--- src/rtl/fnd_pkg.sv ---
// Shared constants, glyph table and state type for the FND display blocks.
package fnd_pkg;

  localparam logic [7:0] SEG_OFF = 8'hFF;
  localparam logic       COM_OFF = 1'b1;

  // Active-high {g,f,e,d,c,b,a} glyphs for hex digits 0..F.
  localparam logic [15:0][6:0] HEX_GLYPH = {
    7'h71, 7'h79, 7'h5E, 7'h39, 7'h7C, 7'h77, 7'h6F, 7'h7F,
    7'h07, 7'h7D, 7'h6D, 7'h66, 7'h4F, 7'h5B, 7'h06, 7'h3F
  };

  typedef enum logic [1:0] {
    S_OFF   = 2'd0,
    S_BLANK = 2'd1,
    S_ON    = 2'd2
  } scan_state_e;

  // True for a digit that shows plain zero with its decimal point off.
  function automatic logic is_zero_digit(input logic [4:0] digit);
    return (digit == 5'd0);
  endfunction

endpackage

--- src/rtl/seg7_decoder.sv ---
// Hex value plus decimal point to active-high {dp,g,f,e,d,c,b,a} segments.
module seg7_decoder
  import fnd_pkg::*;
(
  input  logic [3:0] value,
  input  logic       dp,
  output logic [7:0] seg
);

  assign seg = {dp, HEX_GLYPH[value]};

endmodule

--- src/rtl/fnd_scan_controller.sv ---
// Multiplexed common-anode FND scanner with blank slots, frame-synchronous
// double-buffered digit values and leading-zero blanking.
module fnd_scan_controller
  import fnd_pkg::*;
#(
  parameter int NUM_DIGITS = 4,
  parameter int TICK_DIV   = 100_000,
  parameter int BLANK_CYC  = 1_000,
  parameter int ADDR_W     = (NUM_DIGITS > 1) ? $clog2(NUM_DIGITS) : 1
) (
  input  logic                  i_clk,
  input  logic                  i_reset_n,
  input  logic                  i_en,
  input  logic                  i_lzb,
  input  logic                  i_wr_en,
  input  logic [ADDR_W-1:0]     i_wr_addr,
  input  logic [4:0]            i_wr_data,
  output logic [NUM_DIGITS-1:0] o_com,
  output logic [7:0]            o_seg,
  output logic                  o_frame_done
);

  localparam int IDX_W = (NUM_DIGITS > 1) ? $clog2(NUM_DIGITS) : 1;
  localparam int CNT_W = $clog2(TICK_DIV);

  localparam logic [CNT_W-1:0] CNT_LAST   = CNT_W'(TICK_DIV - 1);
  localparam logic [CNT_W-1:0] BLANK_LAST = CNT_W'(BLANK_CYC - 1);
  localparam logic [CNT_W-1:0] CNT_ONE    = CNT_W'(1);
  localparam logic [IDX_W-1:0] IDX_LAST   = IDX_W'(NUM_DIGITS - 1);
  localparam logic [IDX_W-1:0] IDX_ONE    = IDX_W'(1);

  scan_state_e           state_r, state_next_s;
  logic [CNT_W-1:0]      cnt_r, cnt_next_s;
  logic [IDX_W-1:0]      idx_r, idx_next_s;
  logic [4:0]            shadow_r [NUM_DIGITS];
  logic [4:0]            disp_r   [NUM_DIGITS];
  logic                  commit_s, frame_end_s, wr_hit_s, blank_run_s;
  logic [IDX_W-1:0]      wr_idx_s;
  logic [NUM_DIGITS-1:0] lzb_mask_s, com_s;
  logic [7:0]            seg_hi_s, seg_s;
  logic [4:0]            cur_digit_s;

  assign wr_hit_s    = i_wr_en && (32'(i_wr_addr) < 32'(NUM_DIGITS));
  assign wr_idx_s    = i_wr_addr[IDX_W-1:0];
  assign cur_digit_s = disp_r[idx_r];

  seg7_decoder u_seg7_decoder (
    .value (cur_digit_s[3:0]),
    .dp    (cur_digit_s[4]),
    .seg   (seg_hi_s)
  );

  // State register with slot counter and digit index
  always_ff @(posedge i_clk or negedge i_reset_n) begin
    if (!i_reset_n) begin
      state_r <= S_OFF;
      cnt_r   <= '0;
      idx_r   <= '0;
    end else begin
      state_r <= state_next_s;
      cnt_r   <= cnt_next_s;
      idx_r   <= idx_next_s;
    end
  end

  // Next-state, slot timing and commit decisions; disabling wins over everything
  always_comb begin
    state_next_s = state_r;
    cnt_next_s   = cnt_r;
    idx_next_s   = idx_r;
    commit_s     = 1'b0;
    frame_end_s  = 1'b0;
    if (!i_en) begin
      state_next_s = S_OFF;
      cnt_next_s   = '0;
      idx_next_s   = '0;
    end else begin
      case (state_r)
        S_OFF: begin
          state_next_s = S_BLANK;
          cnt_next_s   = '0;
          idx_next_s   = '0;
          commit_s     = 1'b1;
        end
        S_BLANK: begin
          cnt_next_s = cnt_r + CNT_ONE;
          if (cnt_r == BLANK_LAST) begin
            state_next_s = S_ON;
          end else begin
            state_next_s = S_BLANK;
          end
        end
        S_ON: begin
          if (cnt_r == CNT_LAST) begin
            state_next_s = S_BLANK;
            cnt_next_s   = '0;
            idx_next_s   = (idx_r == IDX_LAST) ? '0 : idx_r + IDX_ONE;
            commit_s     = (idx_r == IDX_LAST);
            frame_end_s  = (idx_r == IDX_LAST);
          end else begin
            cnt_next_s = cnt_r + CNT_ONE;
          end
        end
        default: begin
          state_next_s = S_OFF;
          cnt_next_s   = '0;
          idx_next_s   = '0;
        end
      endcase
    end
  end

  // Host writes land in the shadow bank; the display bank only changes on commit
  always_ff @(posedge i_clk or negedge i_reset_n) begin
    if (!i_reset_n) begin
      shadow_r <= '{default: 5'd0};
      disp_r   <= '{default: 5'd0};
    end else begin
      if (commit_s) begin
        disp_r <= shadow_r;
      end
      if (wr_hit_s) begin
        shadow_r[wr_idx_s] <= i_wr_data;
      end
    end
  end

  // Leading-zero mask: a digit blanks only while every digit above it is blank
  always_comb begin
    lzb_mask_s  = '0;
    blank_run_s = i_lzb;
    for (int i = NUM_DIGITS - 1; i >= 0; i--) begin
      blank_run_s   = blank_run_s && is_zero_digit(disp_r[i]);
      lzb_mask_s[i] = blank_run_s && (i != 32'sd0);
    end
  end

  // Output decode; the blanked digit keeps its COM so brightness stays uniform
  always_comb begin
    com_s = {NUM_DIGITS{COM_OFF}};
    seg_s = SEG_OFF;
    case (state_r)
      S_ON: begin
        if (i_en) begin
          com_s[idx_r] = ~COM_OFF;
          seg_s        = lzb_mask_s[idx_r] ? SEG_OFF : ~seg_hi_s;
        end else begin
          com_s = {NUM_DIGITS{COM_OFF}};
          seg_s = SEG_OFF;
        end
      end
      default: begin
        com_s = {NUM_DIGITS{COM_OFF}};
        seg_s = SEG_OFF;
      end
    endcase
  end

  // Registered pin drivers
  always_ff @(posedge i_clk or negedge i_reset_n) begin
    if (!i_reset_n) begin
      o_com        <= {NUM_DIGITS{COM_OFF}};
      o_seg        <= SEG_OFF;
      o_frame_done <= 1'b0;
    end else begin
      o_com        <= com_s;
      o_seg        <= seg_s;
      o_frame_done <= frame_end_s;
    end
  end

endmodule

--- config.mk ---
export PLATFORM = ihp-sg13g2
export DESIGN_NAME = fnd_scan_controller
export DESIGN_NICKNAME = d
export VERILOG_FILES = /design/src/rtl/fnd_pkg.sv /design/src/rtl/seg7_decoder.sv /design/src/rtl/fnd_scan_controller.sv
export SDC_FILE = /design/constraint.sdc
export NUM_CORES = 1
export LEC_CHECK = 0
export ABC_AREA = 1
export ABC_CLOCK_PERIOD_IN_PS = 2600
export BUFFER_PORTS_ARGS = -buffer_cell sg13g2_buf_2
export CAP_MARGIN = 20
export CORE_ASPECT_RATIO = 0.75
export CORE_MARGIN = 22
export CORE_UTILIZATION = 35
export DETAILED_ROUTE_END_ITERATION = 7
export HOLD_SLACK_MARGIN = 0.05
export PLACE_DENSITY_LB_ADDON = 0.3
export SLEW_MARGIN = 20
export SYNTH_ARGS = -nofsm -noshare
export SYNTH_HDL_FRONTEND = slang
export SYNTH_SLANG_ARGS = --single-unit
--- constraint.sdc ---
create_clock -name i_clk -period 2.6 [get_ports i_clk]
set_input_delay 0.13 -clock i_clk [delete_from_list [all_inputs] [get_ports i_clk]]
set_output_delay 0.13 -clock i_clk [all_outputs]
set_load 0.02 [all_outputs]
==> reports/results.ini, run 1 <==
[critical_path]
crit_path_start_kind=register
cp.arrival_ps=1640
cp_max_fo=8
worst-setup-path-type=register to register
worstPathRequired_ps=2770
endpoint_kind=register

[timing]
drv_fanout=1
fin_skew_ps=9.51
final-hold-violation-count=0
min_period_over_period_pct=56.5
tns_ps=0
fmax_mhz=681
period_minus_slack_ps=1470
slew_violations=0
holdWs_ps=67.4
setup_viol=0
relSlewSlack_pct=90.6
rsz0062_at_grt=false
tightest_slew_ps=237

[clock_network]
cts_tree=done
cts_made_buffers=17
cts-root-buf=buf_8
cts_max_level=4
cts.sinks=74
path_clk_slew_ps=30
insertion_delay_ps=290
cts_buffer_depth=2
post-cts-setup-buffer-count=0

[grt]
grt_antenna_before_repair=0
gr-usage-all-layers_pct=4.59
grt_max_degree=17
grt_pass1_wl_um=16400
grt_overflow=0
grt_pass1_vias=2813

[power]
max-vdd-ir-drop_mv=3.20
p_leak_nw=672
powerDensity_mw_per_mm2=447

[synthesis]
netlist.top_cell.by_area=dfrbpq_1
syn_inst=393
ys_types=24
synth_top_area_share_pct=58.7
synth_ff_type=dfrbpq_1
syn_nets=405
syn_area_per_cell_um2=15.7
seq_area_frac_synth_pct=58.7
netlist_top_cells_area=dfrbpq_1 59%, o21ai_1 6.8%, nand2_1 6.6%
synthTopCellsByCount=74 x dfrbpq_1, 74 x inv_1, 56 x nand2_1
yosysWarnings=1
ys_seq_elements=74
syn-cell-area_mm2=0.00618

[floorplan]
tap_cells=0
die_area_mm2=0.0314
rows=30
io-pin-count=25
core_area_mm2=0.0174
die-height_um=159
start_util_pct=35.6
die_w_um=197

[placed_design]
port_buffers=24
hpwl_um=7780
place_congestion=0.517

[detailed_routing]
first_pass_iters=4
wl_per_cell_um=22.4
avgViaCountPerCell=5.91
drt_iter0_drc=110
postRouteAntennaNets=0
vias=2675
drcViolationCount=0
finalWirelength_um=10100

[layout]
fin_util_pct=41.8
drive_above_1_share_pct=11.5
fin_nets=461
diodes=0
num-fill-cells=1070
area_growth_pct=17.4

[run_status]
failed_checks=fanout limit
outcome=finished with violations

[job]
timing.max_cap.violations=0

[hold_path]
hold_path_class=input port to async pin

==> path summary, 6_finish.rpt <==
check                                         from                  endpoint  slack (ps)  depth (start not counted)
setup / recovery                cnt_r[0]$_DFF_PN0_     disp_r[0]$_DFFE_PN0P_        1130                         10
hold / removal                           i_reset_n  shadow_r[17]$_DFFE_PN0P_          70                          1
setup reg to reg                cnt_r[0]$_DFF_PN0_     disp_r[0]$_DFFE_PN0P_        1130                         10
hold reg to reg            shadow_r[5]$_DFFE_PN0P_   shadow_r[5]$_DFFE_PN0P_         290                          2
max in group asynchronous                i_reset_n    state_r[1]$_DFFE_PN0P_        1740                          4
min in group i_clk                    i_wr_addr[0]  shadow_r[14]$_DFFE_PN0P_          70                          3
==> critical path, stage by stage, from the launching register on <==
cell and delay, ps:
dfrbpq_1 200, nand3_1 110, nor3_2 170, nor2b_1 140, inv_1 70, o21ai_1 110, nand2_2 120, buf_1 140
buf_1 150, nor2_1 80, a21oi_1 40
==> what timing repair did <==
action                    4_1_cts  5_1_grt
hold buffers                    1        0
gates resized for setup         0        0
hold endpoints to repair        1        0
==> power breakdown <==
group / internal (mW) / switching, mW
Combinational: 0.0769 / 0.131
Sequential: 1.68 / 0.0473
Clock: 0.926 / 0.381
Total: 2.68 / 0.560
==> sequential cells by signal, indices dropped and copies added, names as in the netlist <==
register	count
cnt_r	17
disp_r	20
idx_r	2
o_com	4
o_frame_done	1
o_seg	8
shadow_r	20
state_r	2
==> cell usage in the layout (no fill, tap or decap), types with 2 or more instances in the layout <==
master	netlist	routed
nor3_2	5	5
nor3_1	18	18
dfrbpq_1	74	74
buf_1	5	22
nor2_2	2	2
nand4_1	5	5
nand2b_1	7	7
nor2b_1	9	9
nand3_1	12	12
o21ai_1	46	46
nor2_1	40	40
buf_2	1	24
buf_16	0	16
a22oi_1	4	4
a21oi_1	18	18
nand2_1	56	56
a221oi_1	2	2
nor4_1	5	5
inv_1	74	80
nand2_2	2	2
==> stage by stage <==
step                setup slack (ps)  instance area, µm²  power [mW]  std cells
detailed placement              1150                6450        1.95        429
global route                     912                7250        3.35        453
global placement                1210                6450        1.94        429
finish                          1130                7250        3.24        453
floorplan                       1510                6180        1.87        393
CTS                             1120                7250        3.27        453
==> layout make-up <==
| type | count | area, µm² | area share [%] |
|---|---|---|---|
| clock buffer | 17 | 749 | 10.3 |
| clock inverter | 6 | 32.7 | 0.450 |
| inverter | 75 | 410 | 5.65 |
| multi-input combinational | 234 | 2040 | 28.1 |
| sequential | 74 | 3630 | 50.0 |
| timing repair buffer | 47 | 394 | 5.43 |
==> per-layer routing <==
metal	vias to the layer above	wire length, µm	GRT usage, %
Metal1	1430	-	-
Metal4	0	108	0
Metal5	-	0	0
Metal3	23	5440	8.76
Metal2	1222	4600	9.63
==> cell families after synthesis <==
group	share of synthesized area, %
AND/OR/NAND/NOR	22.3
buffers and inverters	8.31
flip-flops	58.7
AO/OA/AOI/OAI	10.8
(Power assumes the default switching activity.)
==> run 2, diff against run 1 <==
--- a/config.mk
+++ b/config.mk
@@ -6,7 +6,7 @@
 export NUM_CORES = 1
 export LEC_CHECK = 0
 export ABC_AREA = 1
-export ABC_CLOCK_PERIOD_IN_PS = 2600
+export ABC_CLOCK_PERIOD_IN_PS = 1300
 export BUFFER_PORTS_ARGS = -buffer_cell sg13g2_buf_2
 export CAP_MARGIN = 20
 export CORE_ASPECT_RATIO = 0.75
==> constraint.sdc (replaced) <==
create_clock -name i_clk -period 1.3 [get_ports i_clk]
set_input_delay 0.065 -clock i_clk [delete_from_list [all_inputs] [get_ports i_clk]]
set_output_delay 0.065 -clock i_clk [all_outputs]
set_load 0.02 [all_outputs]
==> run 2 against run 1 <==
The run still ends with fanout limit unresolved. Worst hold slack improved by 160 ps. Global-route usage up 0.25 points. Fmax up 13%. Design area up 9.4%. Sequential share of layout area fell by 4.2 points. Clock power rose by 99%. Via count is 5.0% higher. Sequential cell count unchanged. Setup slack lost 1100 ps. Largest cell class unchanged.
==> reports/results.ini, run 2 (same netlist as run 1, synthesis figures left out) <==
[grt]
grt_pass1_vias=3023  ; +7.5%
grt_antenna_before_repair=0  ; unchanged
grt_overflow=0  ; unchanged
grt_max_degree=17  ; unchanged
grt_pass1_wl_um=17300  ; +5.5%
gr-usage-all-layers_pct=4.84  ; +0.25 points

[layout]
final_cell_mix=78 x inv_1, 68 x dfrbpq_1, 54 x nand2_1
reg.largest.list=disp_r: 20 flops, shadow_r: 20 flops, cnt_r: 17 flops
area_growth_pct=28.4
multi_input_area_mm2=0.00211  ; +3.3%
num-fill-cells=1037  ; -3.1%
seq_area_mm2=0.00364  ; +0.30%
final_cell_area_mm2=0.00793  ; +9.4%
final_common_cell=inv_1
drive_above_1_share_pct=17.8  ; +6.3 points
diodes=0  ; unchanged
fin_nets=509  ; +10%

[detailed_routing]
wl_metal3_um=5440  ; about the same
postRouteAntennaNets=0  ; unchanged
wl_per_cell_um=21.6  ; -3.7%
first_pass_iters=4  ; unchanged
drt_iter0_drc=113  ; +2.7%
finalWirelength_um=10800  ; +6.5%
metal4WireLength_um=118  ; +9.3%
avgViaCountPerCell=5.60  ; -5.1%
drcViolationCount=0  ; unchanged
vias=2808  ; +5.0%
wl_metal2_um=5250  ; +14%

[power]
p_leak_nw=638  ; -5.0%
powerDensity_mw_per_mm2=828  ; +85%
max-vdd-ir-drop_mv=14.1  ; +340%

[clock_network]
cts_buffer_depth=2  ; unchanged
cts_made_buffers=17  ; unchanged
cts_max_level=4  ; unchanged
cts.sinks=74  ; unchanged
cts-root-buf=buf_8
insertion_delay_ps=300  ; about the same
cts_tree=done
path_clk_slew_ps=30  ; about the same

[timing]
rsz0062_at_grt=true
fmax_mhz=770  ; +13%
layout_setup_ws_ps=1.31  ; -1130 ps
setup_viol=0  ; unchanged
tightest_slew_ps=254  ; +17.5 ps
slew_violations=0  ; unchanged
holdWs_ps=226  ; +158 ps
period_minus_slack_ps=1300  ; -170 ps
drv_fanout=1  ; unchanged
relSlewSlack_pct=89.9  ; -0.70 points
fin_skew_ps=8.93  ; -0.586 ps
min_period_over_period_pct=99.9  ; +43 points
final-hold-violation-count=0  ; unchanged

[placed_design]
place_ws_ps=31.2  ; -1110 ps
postPlaceCellArea_mm2=0.00666  ; +3.2%
hpwl_um=7840  ; +0.86%
port_buffers=24  ; unchanged
place_congestion=0.517  ; about the same

[critical_path]
endpoint_kind=register
cp_max_fo=8  ; unchanged
crit_path_start_kind=register
cp.arrival_ps=1470  ; -170 ps
slowest_stage=dfrbpq_2
r2r_start=cnt_r[7]$_DFF_PN0_
r2r_setup_slack_ps=1  ; -1130 ps
worstPathRequired_ps=1480  ; -1290 ps
slowest_delay_ps=200  ; about the same
critPathMostFrequentCell=o21ai_1
worst-setup-path-type=register to register
path_cells=inv_4 -> nor4_2 -> nand3_1 -> nor2b_1 -> inv_2 -> o21ai_1 -> nand2_2 -> buf_4 -> buf_2 -> nand2_1 -> o21ai_1
reg2reg_depth=11  ; +1
worstReg2RegEnd=disp_r[12]$_DFFE_PN0P_

[floorplan]
tap_cells=0  ; unchanged
die_w_um=197  ; unchanged
die-height_um=159  ; unchanged
start_util_pct=35.6  ; unchanged
die_area_mm2=0.0314  ; unchanged
core_area_mm2=0.0174  ; unchanged
io-pin-count=25  ; unchanged
rows=30  ; unchanged

[hold_path]
hold_path_depth=5
min_from=i_lzb
min_to=o_seg[2]$_DFF_PN1_
hold_path_class=input port to register

[job]
timing.max_cap.violations=0  ; unchanged

[run_status]
outcome=finished with violations
failed_checks=fanout limit

==> run 2: what timing repair did <==
| action | CTS | global route |
|---|---|---|
| setup buffers | 0 | 15 |
| pin swaps | 0 | 17 |
| resized for setup | 1 | 31 |
| hold buffers | 14 | 0 |
| endpoints found under the hold margin | 26 | 0 |
| endpoints found under the setup margin | 5 | 31 |
==> run 2: cell type report <==
cell class | instances | share of cell area [%]
clock inverter | 6 | 0.412
sequential | 74 | 45.8
multi-input combinational | 234 | 26.6
clock buffer | 17 | 9.44
inverter | 75 | 5.26
timing repair buffer | 95 | 12.5
==> run 2: how the worst max path moves through the flow <==
| stage | startpoint | to | slack [ps] | cells past startpoint |
|---|---|---|---|---|
| after floorplan | cnt_r[0]$_DFF_PN0_ | cnt_r[16]$_DFF_PN0_ | 210 | 8 |
| after global placement | cnt_r[13]$_DFF_PN0_ | disp_r[1]$_DFFE_PN0P_ | 50 | 11 |
| after detailed placement | cnt_r[13]$_DFF_PN0_ | disp_r[2]$_DFFE_PN0P_ | 30 | 11 |
| after CTS | i_wr_addr[1] | shadow_r[14]$_DFFE_PN0P_ | 10 | 8 |
| after global routing | cnt_r[7]$_DFF_PN0_ | disp_r[12]$_DFFE_PN0P_ | -90 | 11 |
| final | cnt_r[7]$_DFF_PN0_ | disp_r[12]$_DFFE_PN0P_ | 1 | 11 |
==> run 2: power by group <==
group / total (mW) / internal (mW) / switching, mW
clock: 2.61 / 1.85 / 0.761
sequential: 3.46 / 3.36 / 0.0969
combinational: 0.496 / 0.218 / 0.278
total: 6.57 / 5.43 / 1.14
==> run 2: through the flow <==
step                TNS, ps  total power [mW]  util [%]  cells
floorplan                 0              3.74         -    393
CTS                       0              6.58      44.2    487
detailed placement        0              3.91      38.3    450
global placement          0              3.90      38.3    450
finish                    0              6.57      45.7    501
global route          -1350              6.79      45.7    501
==> run 2: layer usage <==
layer	vias to the layer above	share of wire [%]	global-route usage, %
Metal1	1538	-	-
Metal2	1246	49	10.4
Metal3	24	50	9.08
Metal4	0	1.1	0
Metal5	-	0	0
==> run 2: critical path, delay by kind of cell (launching register included) <==
kind | cells | cell delay (ps)
AO/OA/AOI/OAI | 2 | 160
flip-flops | 1 | 200
buffers and inverters | 4 | 290
AND/OR/NAND/NOR | 5 | 520
==> run 3, diff against run 2 <==
--- a/config.mk
+++ b/config.mk
@@ -14,6 +14,7 @@
 export CORE_UTILIZATION = 35
 export DETAILED_ROUTE_END_ITERATION = 7
 export HOLD_SLACK_MARGIN = 0.05
+export MAX_ROUTING_LAYER = Metal4
 export PLACE_DENSITY_LB_ADDON = 0.3
 export SLEW_MARGIN = 20
 export SYNTH_ARGS = -nofsm -noshare
==> run 3 against run 2 <==
The flow finishes with violations (fanout limit, setup timing). Power rose by 0.25%. Critical endpoint is now disp_r[11]$_DFFE_PN0P_. Largest cell class unchanged. Non-clock buffer count did not move. Largest power group unchanged. Final cell count did not move. Wire length rose by 0.77%. Critical path type unchanged. Fmax fell by 1.3%. Worst hold slack got worse by 1.8 ps.
==> reports/results.ini, run 3 (same netlist as run 1, synthesis figures left out) <==
[critical_path]
critPathTopFamily=simple AND/OR/NAND/NOR gates
endpoint_kind=register
slowest_stage=dfrbpq_2
cp.arrival_ps=1490  ; +20 ps
path_cells=inv_4 -> nor4_2 -> nand3_1 -> nor2b_1 -> inv_2 -> o21ai_1 -> nand2_2 -> buf_8 -> buf_1 -> nor2_2 -> a21oi_1
worstPathRequired_ps=1470  ; about the same
crit_path_start_kind=register
critPathLaunch=cnt_r[7]$_DFF_PN0_
cp_max_fo=7  ; -1
critPathBufInv=4  ; unchanged
r2r_start=cnt_r[7]$_DFF_PN0_
slowest_delay_ps=200  ; about the same
worst-setup-path-type=register to register

[run_status]
outcome=finished with violations
failed_checks=fanout limit, setup timing

[layout]
num-fill-cells=1035  ; -0.19%
drive_above_1_share_pct=19.4  ; +1.6 points
final_common_cell=inv_1
final_cell_mix=77 x inv_1, 68 x dfrbpq_1, 51 x nand2_1
fin_cells=501  ; unchanged
reg.largest.list=disp_r: 20 flops, shadow_r: 20 flops, cnt_r: 17 flops
fin_nets=509  ; unchanged
diodes=0  ; unchanged
area_growth_pct=29.0

[floorplan]
rows=30  ; unchanged
die_area_mm2=0.0314  ; unchanged
core_area_mm2=0.0174  ; unchanged
io-pin-count=25  ; unchanged
tap_cells=0  ; unchanged
die-height_um=159  ; unchanged
start_util_pct=35.6  ; unchanged
die_w_um=197  ; unchanged

[detailed_routing]
wl_per_cell_um=21.7  ; +0.77%
postRouteAntennaNets=0  ; unchanged
drcViolationCount=0  ; unchanged
vias=2820  ; +0.43%
avgViaCountPerCell=5.63  ; +0.43%
drt_iter0_drc=89  ; -21%
finalWirelength_um=10900  ; +0.77%
first_pass_iters=4  ; unchanged
wl_metal2_um=5260  ; +0.29%
metal4WireLength_um=199  ; +69%
wl_metal3_um=5430  ; -0.24%

[timing]
setup_viol=7  ; +7
slew_violations=0  ; unchanged
relSlewSlack_pct=89.7  ; -0.13 points
tightest_slew_ps=257  ; +3.18 ps
final-hold-violation-count=0  ; unchanged
drv_fanout=1  ; unchanged
rsz0062_at_grt=true
tns_ps=-28.0  ; -28.0 ps
fmax_mhz=760  ; -1.3%
min_period_over_period_pct=101  ; +1.4 points
holdWs_ps=224  ; -1.78 ps
period_minus_slack_ps=1320  ; +17.6 ps
layout_setup_ws_ps=-16.3  ; -17.6 ps
fin_skew_ps=7.54  ; -1.38 ps

[grt]
grtUsagemetal3_pct=9.18  ; +0.099 points
grt_pass1_wl_um=17300  ; +0.34%
grt_max_degree=17  ; unchanged
globalRoute.busiestLayer=Metal2
gr-usage-all-layers_pct=6.70  ; +1.9 points
grt_pass1_vias=3032  ; +0.30%
grt_overflow=0  ; unchanged
grt_antenna_before_repair=0  ; unchanged
use_metal4_pct=0  ; unchanged
use_metal2_pct=10.2  ; -0.17 points

[placed_design]
place_ws_ps=31.2  ; unchanged
port_buffers=24  ; unchanged
place_inst=450  ; unchanged
hpwl_um=7840  ; unchanged
place_congestion=0.624  ; +21%

[clock_network]
cts_tree=done
cts_buffer_depth=2  ; unchanged
cts.sinks=74  ; unchanged
path_clk_slew_ps=30  ; about the same
cts_max_level=4  ; unchanged
insertion_delay_ps=300  ; about the same
cts_made_buffers=17  ; unchanged
cts-root-buf=buf_8

[power]
powerDensity_mw_per_mm2=826  ; -0.23%
swShare_pct=17.4  ; +0.11 points
finalPower_mw=6.59  ; +0.25%
p_leak_nw=637  ; -0.26%
power.internal_mw=5.44  ; +0.12%
switchingPower_mw=1.15  ; +0.87%
clkPwrFrac_pct=39.7  ; about the same
p_comb_share_pct=7.7  ; +0.2 points
p_seq_share_pct=52.6  ; about the same
max-vdd-ir-drop_mv=20.2  ; +44%

[hold_path]
min_from=i_lzb
hold_path_class=input port to register

[job]
timing.max_cap.violations=0  ; unchanged

-- run 3: cell types whose count changed in the layout (fill, tap and decap cells not counted) --
cell | previous run | this run
buf_1 | 43 | 40
buf_16 | 18 | 17
buf_2 | 33 | 34
buf_4 | 2 | 1
buf_8 | 3 | 7
inv_1 | 78 | 77
inv_2 | 2 | 3
nand2_1 | 54 | 51
nand2_2 | 4 | 7
nor2_1 | 34 | 33
nor2_2 | 8 | 9
-- run 3: final cells by class --
class | instances | area, µm² | area share [%]
inverters | 75 | 419 | 5.26
multi-input cells | 234 | 2120 | 26.6
clock buffers | 17 | 749 | 9.40
repair buffers | 95 | 1010 | 12.7
flip-flops and latches | 74 | 3640 | 45.6
clock inverters | 6 | 32.7 | 0.410
-- run 3: timing repair --
action	4_1_cts	5_1_grt
pin swaps	0	15
resized for setup	1	41
setup buffers	0	15
setup endpoints to repair	5	31
hold buffers	14	0
endpoints found under the hold margin	26	0
-- run 3: worst min-delay path: cells and delay by family --
kind,cells,cell delay [ps]
and+or+nand+nor,3,260
AOI/OAI and AO/OA,1,70
buffers and inverters,1,60
-- run 3: power groups by stage --
stage                     Combinational, mW  Sequential [mW]  Clock [mW]
after floorplan                       0.298             3.44           0
after global placement                0.421             3.48           0
after detailed placement              0.428             3.48           0
after CTS                             0.463             3.46        2.66
after global routing                  0.574             3.48        2.74
final                                 0.507             3.46        2.62
-- run 3: metrics by stage --
| step | util [%] | area (µm²) |
|---|---|---|
| after global routing | 45.9 | 7970 |
| after floorplan | - | 6180 |
| after global placement | 38.3 | 6660 |
| after CTS | 44.2 | 7680 |
| after detailed placement | 38.3 | 6660 |
| final | 45.9 | 7970 |
-- run 3: worst paths after layout --
kind	endpoint	slack, ps	depth (start not counted)
worst max register to register	disp_r[11]$_DFFE_PN0P_	-20	11
worst max-delay path	disp_r[11]$_DFFE_PN0P_	-20	11
worst min register to register	shadow_r[1]$_DFFE_PN0P_	290	2
min in group asynchronous	shadow_r[14]$_DFFE_PN0P_	400	2
worst min-delay path	o_seg[2]$_DFF_PN1_	220	5
max in group asynchronous	shadow_r[1]$_DFFE_PN0P_	510	4
-- run 3: layer usage --
metal | vias to the layer above | part of all wire (%)
Metal4 | 0 | 1.8
Metal3 | 37 | 50
Metal1 | 1533 | -
Metal5 | - | 0
Metal2 | 1250 | 48
